<file path="src/rtl/dsp_chain_2_fp16_sop2_result_collector_pkg.sv">
// Shared constants for the fp16 SOP2 multiplier array result path.
// Lane geometry and result widths used by the array and its collector.
package dsp_chain_2_fp16_sop2_result_collector_pkg;

    // Result width of one fp16 sum-of-2-products instance.
    localparam int SOP2_RES_W = 32;

    localparam int C_LANES      = 8;
    localparam int C_LANE_W     = SOP2_RES_W;
    localparam int C_VEC_W      = C_LANES * C_LANE_W;
    localparam int C_LANE_IDX_W = $clog2(C_LANES);
    localparam int C_DEPTH      = 4;

endpackage

</file>
<file path="src/rtl/dsp_chain_2_vec_fifo.sv">
// Register FIFO of whole result vectors with push/pop and occupancy.
// Ports: clk, reset, push_i, pop_i, wdata_i -> rdata_o (head), level_o,
//        full_o, empty_o. Push and pop in the same cycle are allowed
//        at full (the write lands in the slot the pop frees).
module dsp_chain_2_vec_fifo #(
    parameter int DEPTH = 4,
    parameter int W     = 256,
    localparam int PW   = $clog2(DEPTH),
    localparam int LW   = $clog2(DEPTH + 1)
) (
    input  logic          clk,
    input  logic          reset,
    input  logic          push_i,
    input  logic          pop_i,
    input  logic [W-1:0]  wdata_i,
    output logic [W-1:0]  rdata_o,
    output logic [LW-1:0] level_o,
    output logic          full_o,
    output logic          empty_o
);

    logic [W-1:0]  mem_q [DEPTH];
    logic [PW-1:0] wr_q;
    logic [PW-1:0] rd_q;
    logic [LW-1:0] level_q;
    logic [LW-1:0] level_d;

    always_comb begin
        level_d = level_q;
        unique case ({push_i, pop_i})
            2'b10:   level_d = level_q + LW'(1);
            2'b01:   level_d = level_q - LW'(1);
            default: level_d = level_q;
        endcase
    end

    always_ff @(posedge clk) begin
        if (reset) begin
            wr_q    <= '0;
            rd_q    <= '0;
            level_q <= '0;
        end else begin
            if (push_i) wr_q <= wr_q + PW'(1);
            if (pop_i)  rd_q <= rd_q + PW'(1);
            level_q <= level_d;
        end
    end

    // Storage is not cleared; level gates whether an entry is meaningful.
    always_ff @(posedge clk) begin
        if (push_i) mem_q[wr_q] <= wdata_i;
    end

    assign rdata_o = mem_q[rd_q];
    assign level_o = level_q;
    assign full_o  = (level_q == LW'(DEPTH));
    assign empty_o = (level_q == '0);

endmodule

</file>
<file path="src/rtl/dsp_chain_2_fp16_sop2_result_collector.sv">
// Captures 8-lane SOP2 result vectors and serializes them lane by lane.
// Ports: in_valid/in_data (free-running, no stall), in_ready (info),
//        out_valid/out_ready/out_data/out_lane/out_last stream,
//        level (vectors held), overflow (sticky drop flag).
module dsp_chain_2_fp16_sop2_result_collector
    import dsp_chain_2_fp16_sop2_result_collector_pkg::*;
#(
    parameter int LANES  = C_LANES,
    parameter int LANE_W = C_LANE_W,
    parameter int DEPTH  = C_DEPTH,
    localparam int VW    = LANES * LANE_W,
    localparam int IW    = $clog2(LANES),
    localparam int LVW   = $clog2(DEPTH + 1)
) (
    input  logic              clk,
    input  logic              reset,
    input  logic              in_valid,
    input  logic [VW-1:0]     in_data,
    output logic              in_ready,
    output logic              out_valid,
    input  logic              out_ready,
    output logic [LANE_W-1:0] out_data,
    output logic [IW-1:0]     out_lane,
    output logic              out_last,
    output logic [LVW-1:0]    level,
    output logic              overflow
);

    localparam logic [IW-1:0] LAST = IW'(LANES - 1);

    logic [IW-1:0] lane_q;
    logic [IW-1:0] lane_d;
    logic          ovf_q;
    logic          ovf_d;

    logic [VW-1:0] head;
    logic          full;
    logic          empty;
    logic          fire;
    logic          at_last;
    logic          pop_vec;
    logic          push;

    assign out_valid = !empty;
    assign fire      = out_valid && out_ready;
    assign at_last   = (lane_q == LAST);
    assign pop_vec   = fire && at_last;
    // A retiring head frees its slot this edge, so a full FIFO can accept.
    assign in_ready  = !full || pop_vec;
    assign push      = in_valid && in_ready;

    dsp_chain_2_vec_fifo #(
        .DEPTH (DEPTH),
        .W     (VW)
    ) u_fifo (
        .clk     (clk),
        .reset   (reset),
        .push_i  (push),
        .pop_i   (pop_vec),
        .wdata_i (in_data),
        .rdata_o (head),
        .level_o (level),
        .full_o  (full),
        .empty_o (empty)
    );

    always_comb begin
        lane_d = lane_q;
        ovf_d  = ovf_q;
        if (fire) begin
            lane_d = at_last ? '0 : lane_q + IW'(1);
        end
        if (in_valid && !in_ready) begin
            ovf_d = 1'b1;
        end
    end

    always_ff @(posedge clk) begin
        if (reset) begin
            lane_q <= '0;
            ovf_q  <= 1'b0;
        end else begin
            lane_q <= lane_d;
            ovf_q  <= ovf_d;
        end
    end

    assign out_data = head[lane_q*LANE_W +: LANE_W];
    assign out_lane = lane_q;
    assign out_last = out_valid && at_last;
    assign overflow = ovf_q;

endmodule

</file>
<file path="config.mk">
export PLATFORM = asap7
export DESIGN_NAME = dsp_chain_2_fp16_sop2_result_collector
export DESIGN_NICKNAME = d
export VERILOG_FILES = /design/src/rtl/dsp_chain_2_fp16_sop2_result_collector_pkg.sv /design/src/rtl/dsp_chain_2_vec_fifo.sv /design/src/rtl/dsp_chain_2_fp16_sop2_result_collector.sv
export SDC_FILE = /design/constraint.sdc
export NUM_CORES = 1
export LEC_CHECK = 0
export BUFFER_PORTS_ARGS = -buffer_cell BUFx2_ASAP7_75t_R
export CAP_MARGIN = 20
export CORE_UTILIZATION = 57
export CORNER = BC
export CTS_BUF_LIST = BUFx4_ASAP7_75t_R BUFx8_ASAP7_75t_R
export CTS_CLUSTER_DIAMETER = 15
export DETAILED_ROUTE_END_ITERATION = 12
export HOLD_SLACK_MARGIN = 5.0
export PLACE_DENSITY = 0.86
export SLEW_MARGIN = 20
export SYNTH_ARGS = -nofsm -noshare
export SYNTH_HDL_FRONTEND = slang
export SYNTH_HIERARCHICAL = 1
export SYNTH_MINIMUM_KEEP_SIZE = 0
export SYNTH_SLANG_ARGS = --single-unit
</file>
<file path="constraint.sdc">
# times in ps, capacitances in fF
create_clock -name clk -period 256 [get_ports clk]
set_clock_uncertainty 15 [all_clocks]
set_input_delay 12.8 -clock clk [delete_from_list [all_inputs] [get_ports clk]]
set_output_delay 12.8 -clock clk [all_outputs]
set_load 10 [all_outputs]
</file>
==> results.json, run 1 <==
{
  "ctsRootBufferMaster": "BUFx8",
  "grt_pass1_wl_um": 30100,
  "worstHoldPathCells": 8,
  "diodes": 0,
  "final_cell_mix": "BUFx2, AO21x1, DFFHQNx1, NOR2x1, INVx1",
  "clk_latency_ps": 81,
  "crit_arrival_ps": 355,
  "clkSlewWorstSetupHoldPaths_ps": 13,
  "leakagePower_nw": 599,
  "min_period_ps": 383,
  "drt-m2-wl_um": 6310,
  "postSynth.asyncResetShare_pct": 0,
  "yosysTopAreaCellShare_pct": 42.3,
  "wl_m3_um": 11400,
  "synth_ff_type": "DFFHQNx1",
  "final-setup-viol-count": 1036,
  "cts_max_level": 3,
  "critPathSlowestCell": "DFFHQNx3",
  "drv_slew": 0,
  "fp.coreArea_um2": 1240,
  "syn_to_final_growth_pct": 28.9,
  "maxCapViolCount": 0,
  "ys_ff_latch": 1037,
  "rr_worst_depth": 11,
  "ys_warn_count": 33,
  "via_per_inst": 7.44,
  "finalHoldViolCount": 0,
  "synth.net_count": 5996,
  "critPathMaxFanout": 44,
  "dpl_worst_slack_ps": -29.6,
  "syn-instance-count": 5736,
  "path_class": "flip-flop to primary output",
  "slew_headroom_pct": 68.3,
  "layout_setup_ws_ps": -127,
  "violations": "setup timing",
  "first_pass_iters": 5,
  "placed_area_um2": 741,
  "synth.distinct_cells": 30,
  "vias": 61900,
  "drc": 0,
  "antenna_left": 0,
  "start_kind": "flip-flop",
  "r2r-start": "u_fifo/level_o[2]",
  "grt_max_degree": 48,
  "final_cells": 8324,
  "yosys-top-cells-area": "DFFHQNx1, AO21x1, NOR2x1, NAND2x1, OA211x2",
  "dieArea_um2": 1400,
  "wire_per_inst_um": 2.60,
  "drt-initial-drc-count": 1594,
  "ys_seq_area_share_pct": 42.3,
  "worst-endpoint-required_ps": 228,
  "io_pins": 302,
  "stdcell_area_um2": 922,
  "cts_made_buffers": 115,
  "layout_commonest_cell": "BUFx2",
  "synth_compound_area_share_pct": 25.6,
  "synth_fa_ha_area_share_pct": 0,
  "crit-reg2reg-capture": "u_fifo/mem_q[3][187]",
  "rows": 130,
  "io_buffers": 301,
  "start_util_pct": 57.6,
  "grt_pass1_vias": 54800,
  "post-dp-hpwl_um": 12400,
  "nets": 8163,
  "routed-wl-m4_um": 2870,
  "synth_comb_area_leader": "compound AO/OA/AOI/OAI gates",
  "fin_util_pct": 74.3,
  "synth.avg_cell_area_um2": 0.125,
  "cp-end-kind": "primary output",
  "die_x_um": 37.4,
  "cts.sinks": 1037,
  "max-vdd-ir-drop_mv": 8.91,
  "nFillCells": 4496,
  "track_usage_pct": 16.9,
  "placed_cells": 6284,
  "synth-xor-area-share_pct": 0.112,
  "netlist_area_um2": 716,
  "max_freq_ghz": 2.61,
  "drive_gt1_share_pct": 42.7,
  "max_stage_delay_ps": 56,
  "die_h_um": 37.4,
  "cts_max_path_buffers": 3,
  "rrSetupSlack_ps": -33,
  "cts_tree": "done",
  "min_period_over_period_pct": 150,
  "overflow": 0,
  "gp_congestion": 0.608,
  "status": "complete, but fails checks",
  "rsz0062_at_grt": "yes",
  "tightest_slew_ps": 101,
  "power_density_nw_per_um2": 27100,
  "synth-simple-area-share_pct": 21.7,
  "yosysTopAreaCell": "DFFHQNx1",
  "tns_ps": -18481,
  "wl_um": 21600,
  "crit_chain": "BUFx12f > BUFx24 > BUFx12f > NAND2x1 > OA211x2 > AO21x1 > NAND2x1 > OA211x2 > AOI211x1 > BUFx3",
  "hold_path.class": "input pin to flip-flop",
  "endpoint": "out_data[25]"
}
[worst max-delay path, delay by kind of cell, from the launching register on]
family	cells	cell delay [ps]
buffers and inverters	4	96
AOI/OAI and AO/OA	4	79
DFF	1	56
and+or+nand+nor	2	16
[sequential cells by signal, summed over array words and instances (netlist names), named ones only]
| name | count |
|---|---|
| out_lane | 3 |
| u_fifo/mem_q | 1024 |
| u_fifo/wr_q | 2 |
| u_fifo/rd_q | 2 |
| overflow | 1 |
| u_fifo/level_o | 3 |
[power by group]
group,leakage (nW),switching [W],internal [W]
clock,27.6,0.00232,0.00312
combinational,413,0.00330,0.00418
sequential,158,0.00189,0.0102
[synthesized netlist by cell type, types with 3 or more instances]
library cell,number
AO21x1,1527
DFFHQNx1,1037
NOR2x1,1026
INVx1,555
NAND2x1,418
AND2x2,293
OA211x2,288
BUFx2,177
BUFx3,153
BUFx12f,66
AO33x2,32
AOI211x1,32
AOI21x1,30
BUFx6f,28
BUFx4f,13
AO21x2,10
AND3x1,8
OA21x2,6
INVx2,5
OR2x2,5
XNOR2x2,5
AND2x4,4
OAI21x1,4
AND3x4,3
OR3x1,3
[final cells by class]
class	instances	area [um^2]	area share, %
repair buffers	2485	209	22.7
clock inverters	20	1.81	0.196
flip-flops and latches	1037	303	32.8
multi-input cells	3702	343	37.2
repair inverters	1	0.0875	0.00948
well taps	326	9.51	1.03
clock buffers	192	31.2	3.38
inverters	561	24.8	2.69
[cell families after synthesis]
| family | Yosys count |
|---|---|
| AO/OA/AOI/OAI | 1929 |
| XOR/XNOR | 5 |
| buffers and inverters | 998 |
| flip-flops | 1037 |
| AND/OR/NAND/NOR | 1767 |
[how the worst min path moves through the flow]
| stage | from | to | slack, ps |
|---|---|---|---|
| 2_1_floorplan | reset | overflow | -7 |
| 3_3_place_gp | reset | overflow | 11 |
| 3_5_place_dp | reset | overflow | 12 |
| 4_1_cts | in_data[126] | u_fifo/mem_q[1][126] | -68 |
| 5_1_grt | in_data[185] | u_fifo/mem_q[0][185] | 4 |
| 6_report | in_data[145] | u_fifo/mem_q[0][145] | 8 |
[per-layer routing]
layer  share of wire, %  GRT usage [%]
M2                   29           34.3
M3                   53           37.7
M4                   13           5.03
M5                  4.8           4.99
M6               0.0092              0
M7                    0              0
[metrics by stage]
| stage | total power (W) | hold WS [ps] |
|---|---|---|
| final | 0.0250 | 8.14 |
| after global routing | 0.0254 | 4.50 |
| after detailed placement | 0.0184 | 12.1 |
| after floorplan | 0.0175 | -7.47 |
| after CTS | 0.0243 | -67.9 |
| after global placement | 0.0183 | 11.4 |
[timing repair]
item	4_1_cts	5_1_grt
cloned	35	2
pin swaps	9	12
hold buffers	1313	443
gates resized for setup	213	22
endpoints found under the hold margin	1037	296
endpoints found under the setup margin	902	1052
setup buffers	28	8
No activity file was read; power rests on OpenSTA's default activity.
==> run 2, diff against run 1 <==
--- a/config.mk
+++ b/config.mk
@@ -14,6 +14,8 @@
 export DETAILED_ROUTE_END_ITERATION = 12
 export HOLD_SLACK_MARGIN = 5.0
 export PLACE_DENSITY = 0.86
+export SETUP_SLACK_MARGIN = 2.0
+export SKIP_LAST_GASP = 1
 export SLEW_MARGIN = 20
 export SYNTH_ARGS = -nofsm -noshare
 export SYNTH_HDL_FRONTEND = slang
==> run 2 against run 1 <==
Net effect:
- the flow still finishes with violations (setup timing)
- critical path depth unchanged
- largest cell class unchanged
- combinational power up 2%
- setup slack improved by 2.7 ps
- sequential share of layout area shrank 0.34 points
- via count is 2.4% higher
- clock-buffer cell count unchanged
- final area grew 1.1%
- utilization is 0.79 points higher
- sequential cell count did not move
- worst hold slack improved by 1.2 ps
==> results.json, run 2 (synthesis gave the netlist of run 1 again) <==
{
  "tightest_slew_ps": 89.4,
  "post-dp-hpwl_um": 12400,
  "drt-initial-drc-count": 1732,
  "first_pass_iters": 6,
  "critPathMaxFanout": 23,
  "largest_register_ffs": 1024,
  "start_kind": "flip-flop",
  "start_util_pct": 57.6,
  "layout_commonest_cell": "BUFx2",
  "final_cell_mix": "BUFx2, AO21x1, DFFHQNx1, NOR2x1, INVx1",
  "rsz0062_at_grt": "yes",
  "gp_congestion": 0.608,
  "placed_area_um2": 741,
  "wire_per_inst_um": 2.73,
  "maxCapViolCount": 0,
  "die_h_um": 37.4,
  "wl_m3_um": 11900,
  "cp-end-kind": "primary output",
  "crit_chain": "BUFx12f > BUFx24 > BUFx3 > NAND2x1 > OA211x2 > AO21x1 > AND2x2 > AOI21x1 > AOI211x1 > BUFx3",
  "final-setup-viol-count": 1049,
  "stdcell_area_um2": 932,
  "worstHoldPathCells": 9,
  "violations": "setup timing",
  "grt_max_degree": 48,
  "max-vdd-ir-drop_mv": 9.14,
  "final_cells": 8379,
  "worst_path_most_repeated_cell": "BUFx3",
  "dieArea_um2": 1400,
  "clk_latency_ps": 81,
  "min_period_over_period_pct": 149,
  "clkSlewWorstSetupHoldPaths_ps": 13,
  "fp.coreArea_um2": 1240,
  "max_stage_delay_ps": 54,
  "min_from": "reset",
  "grt_pass1_vias": 55000,
  "antenna_left": 0,
  "leakagePower_nw": 611,
  "tns_ps": -25179,
  "slew_headroom_pct": 72.1,
  "io_pins": 302,
  "routed-wl-m4_um": 3180,
  "critPathSlowestCell": "DFFHQNx3",
  "via_per_inst": 7.56,
  "finalHoldViolCount": 0,
  "hold_end": "out_lane[0]",
  "ctsRootBufferMaster": "BUFx8",
  "hold_path.class": "input pin to flip-flop",
  "crit_arrival_ps": 352,
  "drv_slew": 0,
  "placed_cells": 6284,
  "power_density_nw_per_um2": 27000,
  "rr_worst_depth": 12,
  "cts_max_path_buffers": 3,
  "die_x_um": 37.4,
  "io_buffers": 301,
  "cts_made_buffers": 115,
  "diodes": 0,
  "rrSetupSlack_ps": -35,
  "crit-reg2reg-capture": "u_fifo/mem_q[3][158]",
  "cts_tree": "done",
  "drc": 0,
  "worst-endpoint-required_ps": 228,
  "drt-m2-wl_um": 6460,
  "drive_gt1_share_pct": 43.3,
  "track_usage_pct": 16.9,
  "path_class": "flip-flop to primary output",
  "cts_max_level": 3,
  "overflow": 0,
  "crit_family": "buffers and inverters",
  "layout_setup_ws_ps": -124,
  "nets": 8218,
  "r2r-start": "out_lane[0]",
  "cts.sinks": 1037,
  "syn_to_final_growth_pct": 30.3,
  "max_freq_ghz": 2.63,
  "wl_um": 22900,
  "status": "complete, but fails checks",
  "largest_register": "u_fifo/mem_q",
  "grt_pass1_wl_um": 30100,
  "rows": 130,
  "min_period_ps": 380,
  "vias": 63400,
  "path_buf_inv": 4
}
==> run 2: cell count changes in the layout (fill, tap and decap cells not counted), moves of 2 or more <==
cell     change
BUFx4       +13
BUFx10       -2
BUFx6f       -4
BUFx3       +10
BUFx4f       +8
BUFx12f     +22
NOR2x1      -13
BUFx2        +5
NOR2x2      +13
==> run 2: tightest hold or removal path, stage by stage <==
cell and delay (ps):
BUFx2 10, BUFx2 11, BUFx2 12, BUFx2 12
BUFx2 12, BUFx2 13, BUFx2 17, INVx1 6
AND3x1 11
==> run 2: layer usage <==
layer / part of all wire [%] / track usage, % / vias to the layer above
M7: 0.074 / 0 / -
M6: 0.070 / 0 / 10
M5: 5.8 / 5.23 / 16
M4: 14 / 5.57 / 939
M3: 52 / 37.5 / 6420
M2: 28 / 33.8 / 32900
M1: - / - / 23100
==> run 2: area by class of cell <==
type	count	area [um^2]
flip-flops and latches	1037	303
inverters	561	24.8
clock buffers	192	31.2
clock inverters	20	1.81
repair buffers	2538	218
fillers	4332	309
well taps	326	9.51
repair inverters	1	0.0875
multi-input cells	3704	344
==> run 2: repair_timing <==
item / 4_1_cts / 5_1_grt
hold endpoints to repair: 1037 / 295
hold buffers: 1313 / 448
setup buffers: 28 / 30
gates resized for setup: 191 / 113
pin swaps: 9 / 21
gates cloned: 35 / 29
endpoints found under the setup margin: 952 / 1056
==> run 2: per-stage QoR <==
stage	hold slack (ps)	utilization (%)	total power, W	worst slack, ps
final	9.38	75.1	0.0252	-124
after global routing	5.46	75.1	0.0256	-132
after CTS	-67.9	71.4	0.0243	-113
after detailed placement	12.1	59.7	0.0184	-29.6
after global placement	11.4	59.7	0.0183	-28.2
after floorplan	-7.47	-	0.0175	-32.8
==> run 2: power breakdown <==
part	switching (W)	internal [W]	total, W	leakage (nW)
logic	0.00338	0.00425	0.00763	425
clock network	0.00234	0.00312	0.00546	27.6
registers	0.00192	0.0102	0.0121	158
total	0.00764	0.0175	0.0252	611
==> run 2: worst max-delay path by stage <==
stage	startpoint	endpoint	slack [ps]	cells past startpoint
global placement	flip-flop	out_data[27]	-28	10
CTS	flip-flop	out_data[8]	-113	10
global route	flip-flop	out_data[27]	-132	10
floorplan	u_fifo/level_o[1]	u_fifo/mem_q[1][176]	-33	13
detailed placement	flip-flop	out_data[27]	-30	10
finish	flip-flop	out_data[27]	-124	10
